## config.mk

```make
export PLATFORM = ihp-sg13g2
export DESIGN_NAME = booth_mult_param
export DESIGN_NICKNAME = d
export VERILOG_FILES = /design/src/rtl/booth_mult_param.sv
export SDC_FILE = /design/constraint.sdc
export NUM_CORES = 1
export LEC_CHECK = 0
export BUFFER_PORTS_ARGS = -buffer_cell sg13g2_buf_2
export CAP_MARGIN = 10
export CELL_PAD_IN_SITES_DETAIL_PLACEMENT = 0
export CELL_PAD_IN_SITES_GLOBAL_PLACEMENT = 1
export CORE_MARGIN = 24
export CORE_UTILIZATION = 30
export CTS_BUF_LIST = sg13g2_buf_4 sg13g2_buf_8 sg13g2_buf_16
export DETAILED_ROUTE_END_ITERATION = 10
export MAX_ROUTING_LAYER = Metal4
export PLACE_DENSITY = 0.53
export SETUP_SLACK_MARGIN = 0.1
export SYNTH_ARGS = -nofsm -noshare
export SYNTH_HDL_FRONTEND = slang
export SYNTH_SLANG_ARGS = --single-unit
```

## constraint.sdc

```tcl
create_clock -name clk -period 2.4 [get_ports clk]
set_input_delay 0.36 -clock clk [delete_from_list [all_inputs] [get_ports clk]]
set_output_delay 0.36 -clock clk [all_outputs]
set_load 0.05 [all_outputs]
```

## src/rtl/booth_mult_param.sv

```systemverilog
// Sequential Booth multiplier with start/done handshake and signed/unsigned mode.
// Compile-time option: BOOTH_RADIX4_EN selects radix-4 recoding (default radix-2).
module booth_mult_param #(
    parameter int unsigned N = 8
) (
    input  logic             clk,
    input  logic             rst,
    input  logic             start,
    input  logic [N-1:0]     mcand,
    input  logic [N-1:0]     mplier,
    input  logic             is_signed,
    output logic             busy,
    output logic             done,
    output logic [2*N-1:0]   product,
    output logic [2:0]       S
);

`ifdef BOOTH_RADIX4_EN
    localparam int unsigned AW   = N + 3;
    localparam int unsigned QW   = N + 2;
    localparam int unsigned ITER = N / 2 + 1;
`else
    localparam int unsigned AW   = N + 2;
    localparam int unsigned QW   = N + 1;
    localparam int unsigned ITER = N + 1;
`endif
    localparam int unsigned PW = 2 * N;
    localparam int unsigned CW = $clog2(ITER + 1);

    typedef enum logic [2:0] {
        IDLE = 3'd0,
        LOAD = 3'd1,
        CALC = 3'd2,
        DONE = 3'd3
    } state_t;

    state_t state, state_next;
    logic busy_next, done_next;

    logic [N-1:0]  mcand_r, mplier_r;
    logic          signed_r;
    logic [AW-1:0] acc, m, addend, sum, step_acc;
    logic [QW-1:0] q, step_q;
    logic          q_1, step_q1;
    logic [CW-1:0] cnt;

    assign S = state;

    // State register
    always_ff @(posedge clk) begin
        if (!rst) state <= IDLE;
        else      state <= state_next;
    end

    // Next-state logic
    always_comb begin
        state_next = state;
        case (state)
            IDLE: if (start) state_next = LOAD;
            LOAD: state_next = CALC;
            CALC: if (cnt == CW'(1)) state_next = DONE;
            DONE: state_next = IDLE;
            default: state_next = IDLE;
        endcase
    end

    // Output decode from the upcoming state so busy/done come straight from flops
    always_comb begin
        busy_next = 1'b0;
        done_next = 1'b0;
        case (state_next)
            LOAD, CALC: busy_next = 1'b1;
            DONE:       done_next = 1'b1;
            default: ;
        endcase
    end

    always_ff @(posedge clk) begin
        if (!rst) begin
            busy <= 1'b0;
            done <= 1'b0;
        end else begin
            busy <= busy_next;
            done <= done_next;
        end
    end

    // One recode step: select addend from the multiplier's low bits, then arithmetic shift
    always_comb begin
        addend = '0;
`ifdef BOOTH_RADIX4_EN
        case ({q[1:0], q_1})
            3'b001, 3'b010: addend = m;
            3'b011:         addend = {m[AW-2:0], 1'b0};
            3'b100:         addend = -{m[AW-2:0], 1'b0};
            3'b101, 3'b110: addend = -m;
            default:        addend = '0;
        endcase
        sum      = acc + addend;
        step_acc = {{2{sum[AW-1]}}, sum[AW-1:2]};
        step_q   = {sum[1:0], q[QW-1:2]};
        step_q1  = q[1];
`else
        case ({q[0], q_1})
            2'b01:   addend = m;
            2'b10:   addend = -m;
            default: addend = '0;
        endcase
        sum      = acc + addend;
        step_acc = {sum[AW-1], sum[AW-1:1]};
        step_q   = {sum[0], q[QW-1:1]};
        step_q1  = q[0];
`endif
    end

    // Datapath: capture, extend, iterate, and latch the result on entry to DONE
    always_ff @(posedge clk) begin
        if (!rst) begin
            mcand_r  <= '0;
            mplier_r <= '0;
            signed_r <= 1'b0;
            acc      <= '0;
            m        <= '0;
            q        <= '0;
            q_1      <= 1'b0;
            cnt      <= '0;
            product  <= '0;
        end else begin
            case (state)
                IDLE: begin
                    if (start) begin
                        mcand_r  <= mcand;
                        mplier_r <= mplier;
                        signed_r <= is_signed;
                    end
                end
                LOAD: begin
                    acc <= '0;
                    m   <= {{(AW - N){signed_r & mcand_r[N-1]}}, mcand_r};
                    q   <= {{(QW - N){signed_r & mplier_r[N-1]}}, mplier_r};
                    q_1 <= 1'b0;
                    cnt <= CW'(ITER);
                end
                CALC: begin
                    acc <= step_acc;
                    q   <= step_q;
                    q_1 <= step_q1;
                    cnt <= cnt - CW'(1);
                    if (cnt == CW'(1)) product <= PW'({step_acc, step_q});
                end
                default: ;
            endcase
        end
    end

endmodule

```

==> impl_metrics.env, run 1 <==
export IMPL_clock_path_buffers=2
export IMPL_rows=39
export IMPL_drv_slew=0
export IMPL_drt_pass1_iterations=4
export IMPL_clock_skew_ns=0.007133
export IMPL_whs_path_depth=3
export IMPL_syn_avg_cell_area_um2=15.76
export IMPL_hpwl_um=10070
export IMPL_vias=3163
export IMPL_finalCriticalPeriod_ns=2.070
export IMPL_finalSetupViolCount=0
export IMPL_boundaryPins=41
export IMPL_die_h_um=199.3
export IMPL_area_growth_pct=22.32
export IMPL_worst_pin_slew_ns=0.3712
export IMPL_critPathMaxFanout=8
export IMPL_cts_hold_buf=0
export IMPL_n_tap_cell=0
export IMPL_instances_no_fill=576
export IMPL_die_width_um=199.3
export IMPL_cap_violations=0
export IMPL_grt_use_metal3_pct=8.310
export IMPL_layout_nets=587
export IMPL_synthFlopType="dfrbpq_1"
export IMPL_tns_ns=0
export IMPL_r2r_start="q[0]"
export IMPL_insertedDiodeCount=0
export IMPL_clock_latency_ns=0.30
export IMPL_cts_resized=0
export IMPL_cts_num_sinks=69
export IMPL_path_cells="nor2b_1 -> nand3b_1 -> a21oi_1 -> inv_2 -> a221oi_1 -> nand4_1 -> xnor2_1 -> o21ai_1 -> and2_1"
export IMPL_dieArea_um2=39730
export IMPL_drive_gt1_share_pct=10.94
export IMPL_synth_area_um2=6869
export IMPL_drt_iter0_markers=75
export IMPL_slowest_delay_ns=0.36
export IMPL_core_um2=22290
export IMPL_synth_common_cells="nand2_1 (71), dfrbpq_1 (69), a21oi_1 (54)"
export IMPL_grt_pass1_vias=3464
export IMPL_cts_root_buf="buf_8"
export IMPL_max_slew_margin_pct=85.20
export IMPL_numCtsBuffers=17
export IMPL_power_per_cell_area_nw_per_um2=383.7
export IMPL_dp_cells=548
export IMPL_path_clk_slew_ns=0.03
export IMPL_io_buffers=39
export IMPL_use_metal2_pct=10.99
export IMPL_regToRegEndpoint="acc[6]"
export IMPL_yosys_cell_types_count=37
export IMPL_ff2ff_path_depth=9
export IMPL_start_util_pct=30.82
export IMPL_grt_pass1_wl_um=21280
export IMPL_synth_area_leader_cell="dfrbpq_1"
export IMPL_failed_checks="fanout limit"
export IMPL_gp_congestion=0.5947
export IMPL_cts_tree="done"
export IMPL_drc=0
export IMPL_worst_setup_path_start_kind="flip-flop"
export IMPL_grtUsageTotal_pct=6.636
export IMPL_yosys_area_top_type_share_pct=49.21
export IMPL_yosysSeqAreaShare_pct=49.21
export IMPL_final_antenna_net_count=0
export IMPL_busiest_layer="Metal2"
export IMPL_grt_antenna_before_repair=0
export IMPL_ys_warn_count=1
export IMPL_vdd_drop_max_uv=8230
export IMPL_use_metal4_pct=0.1348
export IMPL_detail_route_wl_per_cell_um=22.78
export IMPL_synth_seq_cells=69
export IMPL_hp_class="in2reg"
export IMPL_gr_total_overflow=0
export IMPL_status="finished with violations"
export IMPL_viasPerCell=5.491
export IMPL_drv_fanout=1
export IMPL_rrSetupSlack_ns=0.33
export IMPL_ctsHtreeMaxLevel=4
export IMPL_critPathCaptureType="flip-flop"
export IMPL_syn_inst=436
export IMPL_finalHoldViolCount=0
export IMPL_grt_max_degree=17
export IMPL_wl_um=13120
export IMPL_cp_required_ns=2.59
export IMPL_cp_slowest_cell="nor2b_1"
export IMPL_final_period_utilization_pct=86.23
export IMPL_critical_path_class="reg2reg"
export IMPL_synthTopCellsByArea="dfrbpq_1 (49%), nand2_1 (7.5%), a21oi_1 (7.1%)"
export IMPL_synth_most_common_cell="nand2_1"
export IMPL_max_freq_ghz=0.4832
export IMPL_rsz0062_at_grt="no"
export IMPL_cts_setup_buffers=0
export IMPL_cp_arrival_ns=2.26
export IMPL_p_leak_nw=897.6
export IMPL_hold_start="mplier[5]"
export IMPL_min_to="mplier_r[5]"
-- logic make-up (layout without fill, tap and decap cells) --
kind of cell,after synthesis,after routing,share of synthesized area (%)
compound gates,106,106,14.73
xor+xnor,12,12,2.536
buf+inv,41,113,6.313
flops,69,69,49.21
mux,10,10,2.642
other cells,2,70,0.2113
simple gates,196,196,24.36
-- metal layers --
metal	vias up	part of all wire [%]	routed length (µm)
Metal5	-	0	0
Metal4	0	1.6	216
Metal3	32	47	6207
Metal2	1381	51	6698
Metal1	1750	-	-
-- stage by stage --
stage                     utilization, %  total power [W]  worst slack (ns)  hold WS [ns]  cell area [µm²]
after floorplan                        -         0.001755            0.5585        0.2733             7363
after global placement             34.07         0.001801            0.3771        0.2751             7593
after detailed placement           34.07         0.001800            0.3350        0.2830             7593
after CTS                          37.70         0.003263            0.3316        0.2082             8402
after global routing               37.70         0.003339            0.1188        0.2072             8402
final                              37.70         0.003224            0.3305        0.2329             8402
-- layout make-up --
| type | instances | area (µm²) |
|---|---|---|
| flip-flops and latches | 69 | 3380 |
| clock inverters | 11 | 59.88 |
| inverters | 14 | 78.02 |
| multi-input cells | 324 | 3041 |
| clock buffers | 17 | 749.3 |
| tie cells | 70 | 508.0 |
| fillers | 1476 | 13890 |
| repair buffers | 71 | 586.1 |
-- where the power goes --
| part | internal (W) | switching [W] | total (W) |
|---|---|---|---|
| clock | 0.00101 | 0.000428 | 0.00144 |
| combinational | 0.0000554 | 0.000106 | 0.000162 |
| sequential | 0.00160 | 0.0000189 | 0.00162 |
| total | 0.00267 | 0.000553 | 0.00322 |
-- cells in the final DEF, fill, tap and decap left out, types with 15 or more instances in the layout --
| cell | netlist | final |
|---|---|---|
| dfrbpq_1 | 69 | 69 |
| tiehi | 1 | 69 |
| buf_1 | 16 | 32 |
| o21ai_1 | 31 | 31 |
| nor2_1 | 27 | 27 |
| buf_16 | 1 | 16 |
| inv_1 | 13 | 24 |
| and2_1 | 20 | 20 |
| nand2b_1 | 15 | 15 |
| nand2_1 | 71 | 71 |
| nor3_1 | 19 | 19 |
| buf_2 | 1 | 39 |
| a22oi_1 | 16 | 16 |
| a21oi_1 | 54 | 54 |
-- flip-flops by register name, indices dropped and copies added, names as in the netlist, 2 cells and up --
signal	flops
m	9
mplier_r	8
mcand_r	8
S	2
q	9
cnt	4
product	16
acc	9
-- worst max-delay path by stage --
stage | startpoint | end | slack (ns)
finish | q[0] | acc[6] | 0.33
global route | q[0] | product[15] | 0.12
detailed placement | q[0] | acc[6] | 0.33
global placement | q[0] | acc[6] | 0.38
floorplan | m[0] | acc[6] | 0.56
CTS | q[0] | acc[6] | 0.33
-- worst max-delay path: cells and delay by family (launching register included) --
| family | cells | cell delay (ns) |
|---|---|---|
| buf+inv | 1 | 0.08 |
| compound gates | 3 | 0.55 |
| xor+xnor | 1 | 0.18 |
| simple gates | 4 | 0.93 |
| flops | 1 | 0.22 |
No activity file was read; power rests on OpenSTA's default activity.
==> run 2, diff against run 1 <==
--- a/config.mk
+++ b/config.mk
@@ -10,11 +10,11 @@
 export CELL_PAD_IN_SITES_DETAIL_PLACEMENT = 0
 export CELL_PAD_IN_SITES_GLOBAL_PLACEMENT = 1
 export CORE_MARGIN = 24
-export CORE_UTILIZATION = 30
+export CORE_UTILIZATION = 47
 export CTS_BUF_LIST = sg13g2_buf_4 sg13g2_buf_8 sg13g2_buf_16
 export DETAILED_ROUTE_END_ITERATION = 10
 export MAX_ROUTING_LAYER = Metal4
-export PLACE_DENSITY = 0.53
+export PLACE_DENSITY = 0.79
 export SETUP_SLACK_MARGIN = 0.1
 export SYNTH_ARGS = -nofsm -noshare
 export SYNTH_HDL_FRONTEND = slang
==> run 2 against run 1 <==
Against the previous run: the run still ends with fanout limit unresolved; largest power group unchanged; hold slack lost 0.16 ns; clock power barely moved; maximum frequency down 1.8%; critical path type unchanged; register-to-register slack worse by 0.04 ns; die area decreased by 28%; sequential power about the same; global-route usage rose by 1.7 points; design area up 0.41%.
==> impl_metrics.env, run 2 (synthesis gave the netlist of run 1 again) <==
export IMPL_finalCriticalPeriod_ns=2.107
export IMPL_worst_pin_slew_ns=0.4078
export IMPL_metal4WireLength_um=228
export IMPL_drv_slew=0
export IMPL_metal3WireLength_um=5357
export IMPL_critPathMaxFanout=7
export IMPL_ff2ff_path_depth=13
export IMPL_io_buffers=39
export IMPL_worst_setup_path_start_kind="flip-flop"
export IMPL_clock_path_buffers=2
export IMPL_top_register="product"
export IMPL_cap_violations=0
export IMPL_numCtsBuffers=17
export IMPL_die_width_um=168.9
export IMPL_die_h_um=168.9
export IMPL_whs_path_depth=3
export IMPL_p_clk_share_pct=45.0
export IMPL_final_period_utilization_pct=87.79
export IMPL_cts_num_sinks=69
export IMPL_drt_pass1_iterations=4
export IMPL_dieArea_um2=28530
export IMPL_final_core_util_pct=59.76
export IMPL_start_util_pct=48.66
export IMPL_crit_family="compound AO/OA/AOI/OAI gates"
export IMPL_clock_latency_ns=0.46
export IMPL_critPathCaptureType="flip-flop"
export IMPL_hpwl_um=8996
export IMPL_path_cells="buf_1 -> nand2b_1 -> buf_1 -> nor4_2 -> o21ai_1 -> a21oi_1 -> nor3_1 -> a221oi_1 -> nand4_1 -> buf_4 -> xnor2_1 -> o21ai_1 -> and2_1"
export IMPL_cts_hold_buf=0
export IMPL_gp_congestion=0.5935
export IMPL_grt_pass1_wl_um=19710
export IMPL_hold_worst_slack_ns=0.07430
export IMPL_insertedDiodeCount=0
export IMPL_cts_root_buf="buf_4"
export IMPL_final_antenna_net_count=0
export IMPL_p_leak_nw=399.9
export IMPL_status="finished with violations"
export IMPL_regToRegEndpoint="acc[6]"
export IMPL_cp_required_ns=2.74
export IMPL_hp_class="in2reg"
export IMPL_tns_ns=0
export IMPL_largest_register_ffs=16
export IMPL_power_switching_w=0.0005487
export IMPL_detail_route_wl_per_cell_um=20.82
export IMPL_path_clk_slew_ns=0.04
export IMPL_failed_checks="fanout limit"
export IMPL_power_per_cell_area_nw_per_um2=383.8
export IMPL_grt_max_degree=17
export IMPL_min_to="mcand_r[4]"
export IMPL_r2r_start="q[0]"
export IMPL_seqPwrFrac_pct=50.0
export IMPL_area_growth_pct=22.82
export IMPL_layout_nets=592
export IMPL_finalSetupViolCount=0
export IMPL_clock_skew_ns=0.006194
export IMPL_grtUsageTotal_pct=8.321
export IMPL_wl_metal2_um=6512
export IMPL_rrSetupSlack_ns=0.29
export IMPL_cp_buffers_inverters=3
export IMPL_p_comb_share_pct=5.0
export IMPL_switching_share_pct=16.94
export IMPL_drt_iter0_markers=204
export IMPL_p_int_w=0.002689
export IMPL_n_tap_cell=0
export IMPL_grt_antenna_before_repair=0
export IMPL_grt_pass1_vias=3277
export IMPL_max_freq_ghz=0.4746
export IMPL_drv_fanout=1
export IMPL_cts_tree="done"
export IMPL_cp_arrival_ns=2.45
export IMPL_critical_path_class="reg2reg"
export IMPL_max_slew_margin_pct=83.74
export IMPL_drive_gt1_share_pct=11.02
export IMPL_core_um2=14120
export IMPL_vias=3152
export IMPL_layout_commonest_cell="nand2_1"
export IMPL_gr_total_overflow=0
export IMPL_finalHoldViolCount=0
export IMPL_wl_um=12100
export IMPL_viasPerCell=5.425
export IMPL_vdd_drop_max_uv=8749
export IMPL_rsz0062_at_grt="no"
export IMPL_drc=0
export IMPL_slowest_delay_ns=0.22
export IMPL_rows=31
export IMPL_final_cell_mix="nand2_1 (71), dfrbpq_1 (69), tiehi (69), a21oi_1 (54), buf_2 (39)"
export IMPL_hold_start="mcand[4]"
export IMPL_boundaryPins=41
export IMPL_cp_slowest_cell="dfrbpq_1"
export IMPL_ctsHtreeMaxLevel=4
## run 2: changes by cell type in the layout (fill, tap and decap cells not counted), sizes merged
| cell | delta |
|---|---|
| buf | +5 |
## run 2: cell type report
cell class | count | area [µm²]
clock buffers | 17 | 740.3
clock inverters | 11 | 59.88
fillers | 764 | 5681
inverters | 14 | 78.02
multi-input cells | 324 | 3041
flip-flops and latches | 69 | 3380
tie cells | 70 | 508.0
repair buffers | 76 | 629.6
## run 2: how the worst max path moves through the flow
stage	from	to	slack, ns	cells after the start
final	q[0]	acc[6]	0.29	13
after global routing	q[0]	acc[6]	0.13	13
after CTS	q[0]	acc[6]	0.25	12
after detailed placement	q[0]	acc[6]	0.28	12
after global placement	q[0]	acc[6]	0.39	10
after floorplan	m[0]	acc[6]	0.56	13
## run 2: what timing repair did
item,in CTS,in global routing
endpoints found under the hold margin,0,0
gates resized for setup,0,0
endpoints found under the setup margin,0,3
setup buffers,0,1
## run 2: per-layer routing
| layer | part of all wire (%) | vias to the layer above | global-route usage (%) |
|---|---|---|---|
| Metal5 | 0 | - | - |
| Metal4 | 1.9 | 0 | 0 |
| Metal3 | 44 | 36 | 9.704 |
| Metal2 | 54 | 1358 | 14.86 |
| Metal1 | - | 1758 | - |
## run 2: worst reg2reg max path, stage delays in order (launching register included)
cell and delay (ns):
dfrbpq_1 0.22, buf_1 0.13, nand2b_1 0.12, buf_1 0.16
nor4_2 0.14, o21ai_1 0.10, a21oi_1 0.22, nor3_1 0.10
a221oi_1 0.21, nand4_1 0.16, buf_4 0.12, xnor2_1 0.11
o21ai_1 0.10, and2_1 0.10
## run 2: through the flow
stage	area [µm²]	worst slack [ns]	cells	total power, W
finish	8437	0.2930	581	0.003238
global route	8437	0.1308	581	0.003346
CTS	8422	0.2475	580	0.003264
detailed placement	7622	0.2778	552	0.001797
global placement	7622	0.3930	552	0.001795
floorplan	7363	0.5585	504	0.001755
## run 2: power groups by stage
stage | logic (W) | registers (W) | clock network, W
floorplan | 0.000117 | 0.00164 | 0
global placement | 0.000160 | 0.00163 | 0
detailed placement | 0.000161 | 0.00164 | 0
CTS | 0.000162 | 0.00162 | 0.00148
global route | 0.000185 | 0.00162 | 0.00154
finish | 0.000162 | 0.00162 | 0.00146
==> run 3, diff against run 2 <==
--- a/config.mk
+++ b/config.mk
@@ -5,16 +5,16 @@
 export SDC_FILE = /design/constraint.sdc
 export NUM_CORES = 1
 export LEC_CHECK = 0
-export BUFFER_PORTS_ARGS = -buffer_cell sg13g2_buf_2
 export CAP_MARGIN = 10
 export CELL_PAD_IN_SITES_DETAIL_PLACEMENT = 0
 export CELL_PAD_IN_SITES_GLOBAL_PLACEMENT = 1
 export CORE_MARGIN = 24
-export CORE_UTILIZATION = 47
+export CORE_UTILIZATION = 50
 export CTS_BUF_LIST = sg13g2_buf_4 sg13g2_buf_8 sg13g2_buf_16
 export DETAILED_ROUTE_END_ITERATION = 10
+export DONT_BUFFER_PORTS = 1
 export MAX_ROUTING_LAYER = Metal4
-export PLACE_DENSITY = 0.79
+export PLACE_DENSITY = 0.93
 export SETUP_SLACK_MARGIN = 0.1
 export SYNTH_ARGS = -nofsm -noshare
 export SYNTH_HDL_FRONTEND = slang
==> run 3 against run 2 <==
Against the previous run: setup slack better by 0.037 ns; the flow still finishes with violations (fanout limit); critical path type unchanged; non-clock buffer count shrank 27; critical path depth is 1 lower; largest power group unchanged; hold slack worse by 0.056 ns.
==> impl_metrics.env, run 3 (synthesis gave the netlist of run 1 again) <==
export IMPL_cp_required_ns=2.74
export IMPL_setup_slack_ns=0.3298
export IMPL_viasPerCell=5.771
export IMPL_crit_family="simple AND/OR/NAND/NOR gates"
export IMPL_cp_slowest_cell="nand4_1"
export IMPL_hpwl_um=9064
export IMPL_critPathMaxFanout=8
export IMPL_design_area_um2=8292
export IMPL_top_register="product"
export IMPL_cp_buffers_inverters=2
export IMPL_cap_violations=0
export IMPL_final_period_utilization_pct=86.26
export IMPL_power_per_cell_area_nw_per_um2=388.5
export IMPL_dp_cells=511
export IMPL_cts_resized=0
export IMPL_drc=0
export IMPL_wl_um=12460
export IMPL_layout_commonest_cell="nand2_1"
export IMPL_gr_total_overflow=0
export IMPL_instances_no_fill=554
export IMPL_drv_fanout=1
export IMPL_vdd_drop_max_uv=4502
export IMPL_insertedDiodeCount=0
export IMPL_final_cell_mix="nand2_1 (71), dfrbpq_1 (69), tiehi (69), a21oi_1 (54), buf_1 (34)"
export IMPL_grt_antenna_before_repair=0
export IMPL_detail_route_wl_per_cell_um=22.50
export IMPL_boundaryPins=41
export IMPL_max_slew_margin_pct=83.63
export IMPL_hp_class="in2reg"
export IMPL_clock_skew_ns=0.004975
export IMPL_critical_path_class="reg2reg"
export IMPL_ctsHtreeMaxLevel=4
export IMPL_cts_setup_buffers=0
export IMPL_clock_path_buffers=2
export IMPL_cts_root_buf="buf_4"
export IMPL_failed_checks="fanout limit"
export IMPL_numCtsBuffers=17
export IMPL_dpl_cell_area_um2=7256
export IMPL_fillers=676
export IMPL_cts_tree="done"
export IMPL_grt_max_degree=17
export IMPL_cts_num_sinks=69
export IMPL_vias=3197
export IMPL_grt_pass1_vias=3187
export IMPL_final_antenna_net_count=0
export IMPL_io_buffers=0
export IMPL_core_um2=13280
export IMPL_max_freq_ghz=0.4831
export IMPL_drive_gt1_share_pct=4.513
export IMPL_grt_pass1_wl_um=20470
export IMPL_path_cells="buf_1 -> or2_2 -> o21ai_1 -> a22oi_1 -> nand3_1 -> nand4_1 -> buf_1 -> a22oi_1 -> nand4_1 -> xnor2_1 -> o21ai_1 -> and2_1"
export IMPL_largest_register_ffs=16
export IMPL_finalHoldViolCount=0
export IMPL_drv_slew=0
export IMPL_slowest_delay_ns=0.28
export IMPL_dieArea_um2=27290
export IMPL_finalCriticalPeriod_ns=2.070
export IMPL_die_width_um=165.2
export IMPL_grtUsageTotal_pct=9.217
export IMPL_rows=30
export IMPL_critPathCaptureType="flip-flop"
export IMPL_cp_arrival_ns=2.41
export IMPL_n_tap_cell=0
export IMPL_worst_setup_path_start_kind="flip-flop"
export IMPL_worst_pin_slew_ns=0.4105
export IMPL_drt_pass1_iterations=4
export IMPL_layout_nets=565
export IMPL_finalSetupViolCount=0
export IMPL_path_clk_slew_ns=0.03
export IMPL_start_util_pct=51.72
export IMPL_tns_ns=0
export IMPL_clock_latency_ns=0.45
export IMPL_drt_iter0_markers=234
export IMPL_status="finished with violations"
export IMPL_pre_cts_ws_ns=0.3743
export IMPL_p_leak_nw=361.3
export IMPL_rsz0062_at_grt="no"
export IMPL_gp_congestion=0.5898
export IMPL_die_h_um=165.2
export IMPL_area_growth_pct=20.71
run 3: worst paths after layout:
check	from	to	slack, ns	cells past startpoint
worst min-delay path	mcand[5]	mcand_r[5]	0.02	2
worst max-delay path	m[0]	product[15]	0.33	12
worst max register to register	m[0]	product[15]	0.33	12
worst min register to register	mcand_r[4]	m[4]	0.29	2
run 3: layout make-up:
| type | count | area (µm²) | area share [%] |
|---|---|---|---|
| clock buffers | 17 | 740.3 | 8.928 |
| clock inverters | 11 | 59.88 | 0.7221 |
| inverters | 14 | 78.02 | 0.9409 |
| multi-input cells | 324 | 3041 | 36.67 |
| flip-flops and latches | 69 | 3380 | 40.77 |
| tie cells | 70 | 508.0 | 6.127 |
| repair buffers | 49 | 484.4 | 5.842 |
run 3: what timing repair did:
item / in CTS / in global routing
hold buffers: 13 / 1
endpoints found under the setup margin: 0 / 0
hold endpoints to repair: 18 / 1
run 3: per-layer routing:
layer   wire, µm  vias up  share of wire [%]  global-route usage (%)
Metal1         -     1706                  -                       -
Metal3      5350       65                 43                   10.32
Metal5         0        -                  0                       -
Metal2      6746     1426                 54                   17.01
Metal4       366        0                2.9                       0
run 3: stage by stage:
| step | utilization, % | hold WS (ns) | total power [W] |
|---|---|---|---|
| 2_1_floorplan | - | 0.2733 | 0.001755 |
| 3_3_place_gp | 54.63 | 0.2821 | 0.001776 |
| 3_5_place_dp | 54.63 | 0.2891 | 0.001780 |
| 4_1_cts | 62.25 | 0.00006370 | 0.003248 |
| 5_1_grt | 62.43 | 0.001708 | 0.003326 |
| 6_report | 62.43 | 0.01832 | 0.003222 |
run 3: where the power goes:
group	total, W	internal [W]	switching (W)
Sequential	0.00163	0.00160	0.0000243
Clock	0.00144	0.00103	0.000409
Combinational	0.000157	0.0000585	0.0000988
Total	0.00322	0.00269	0.000532
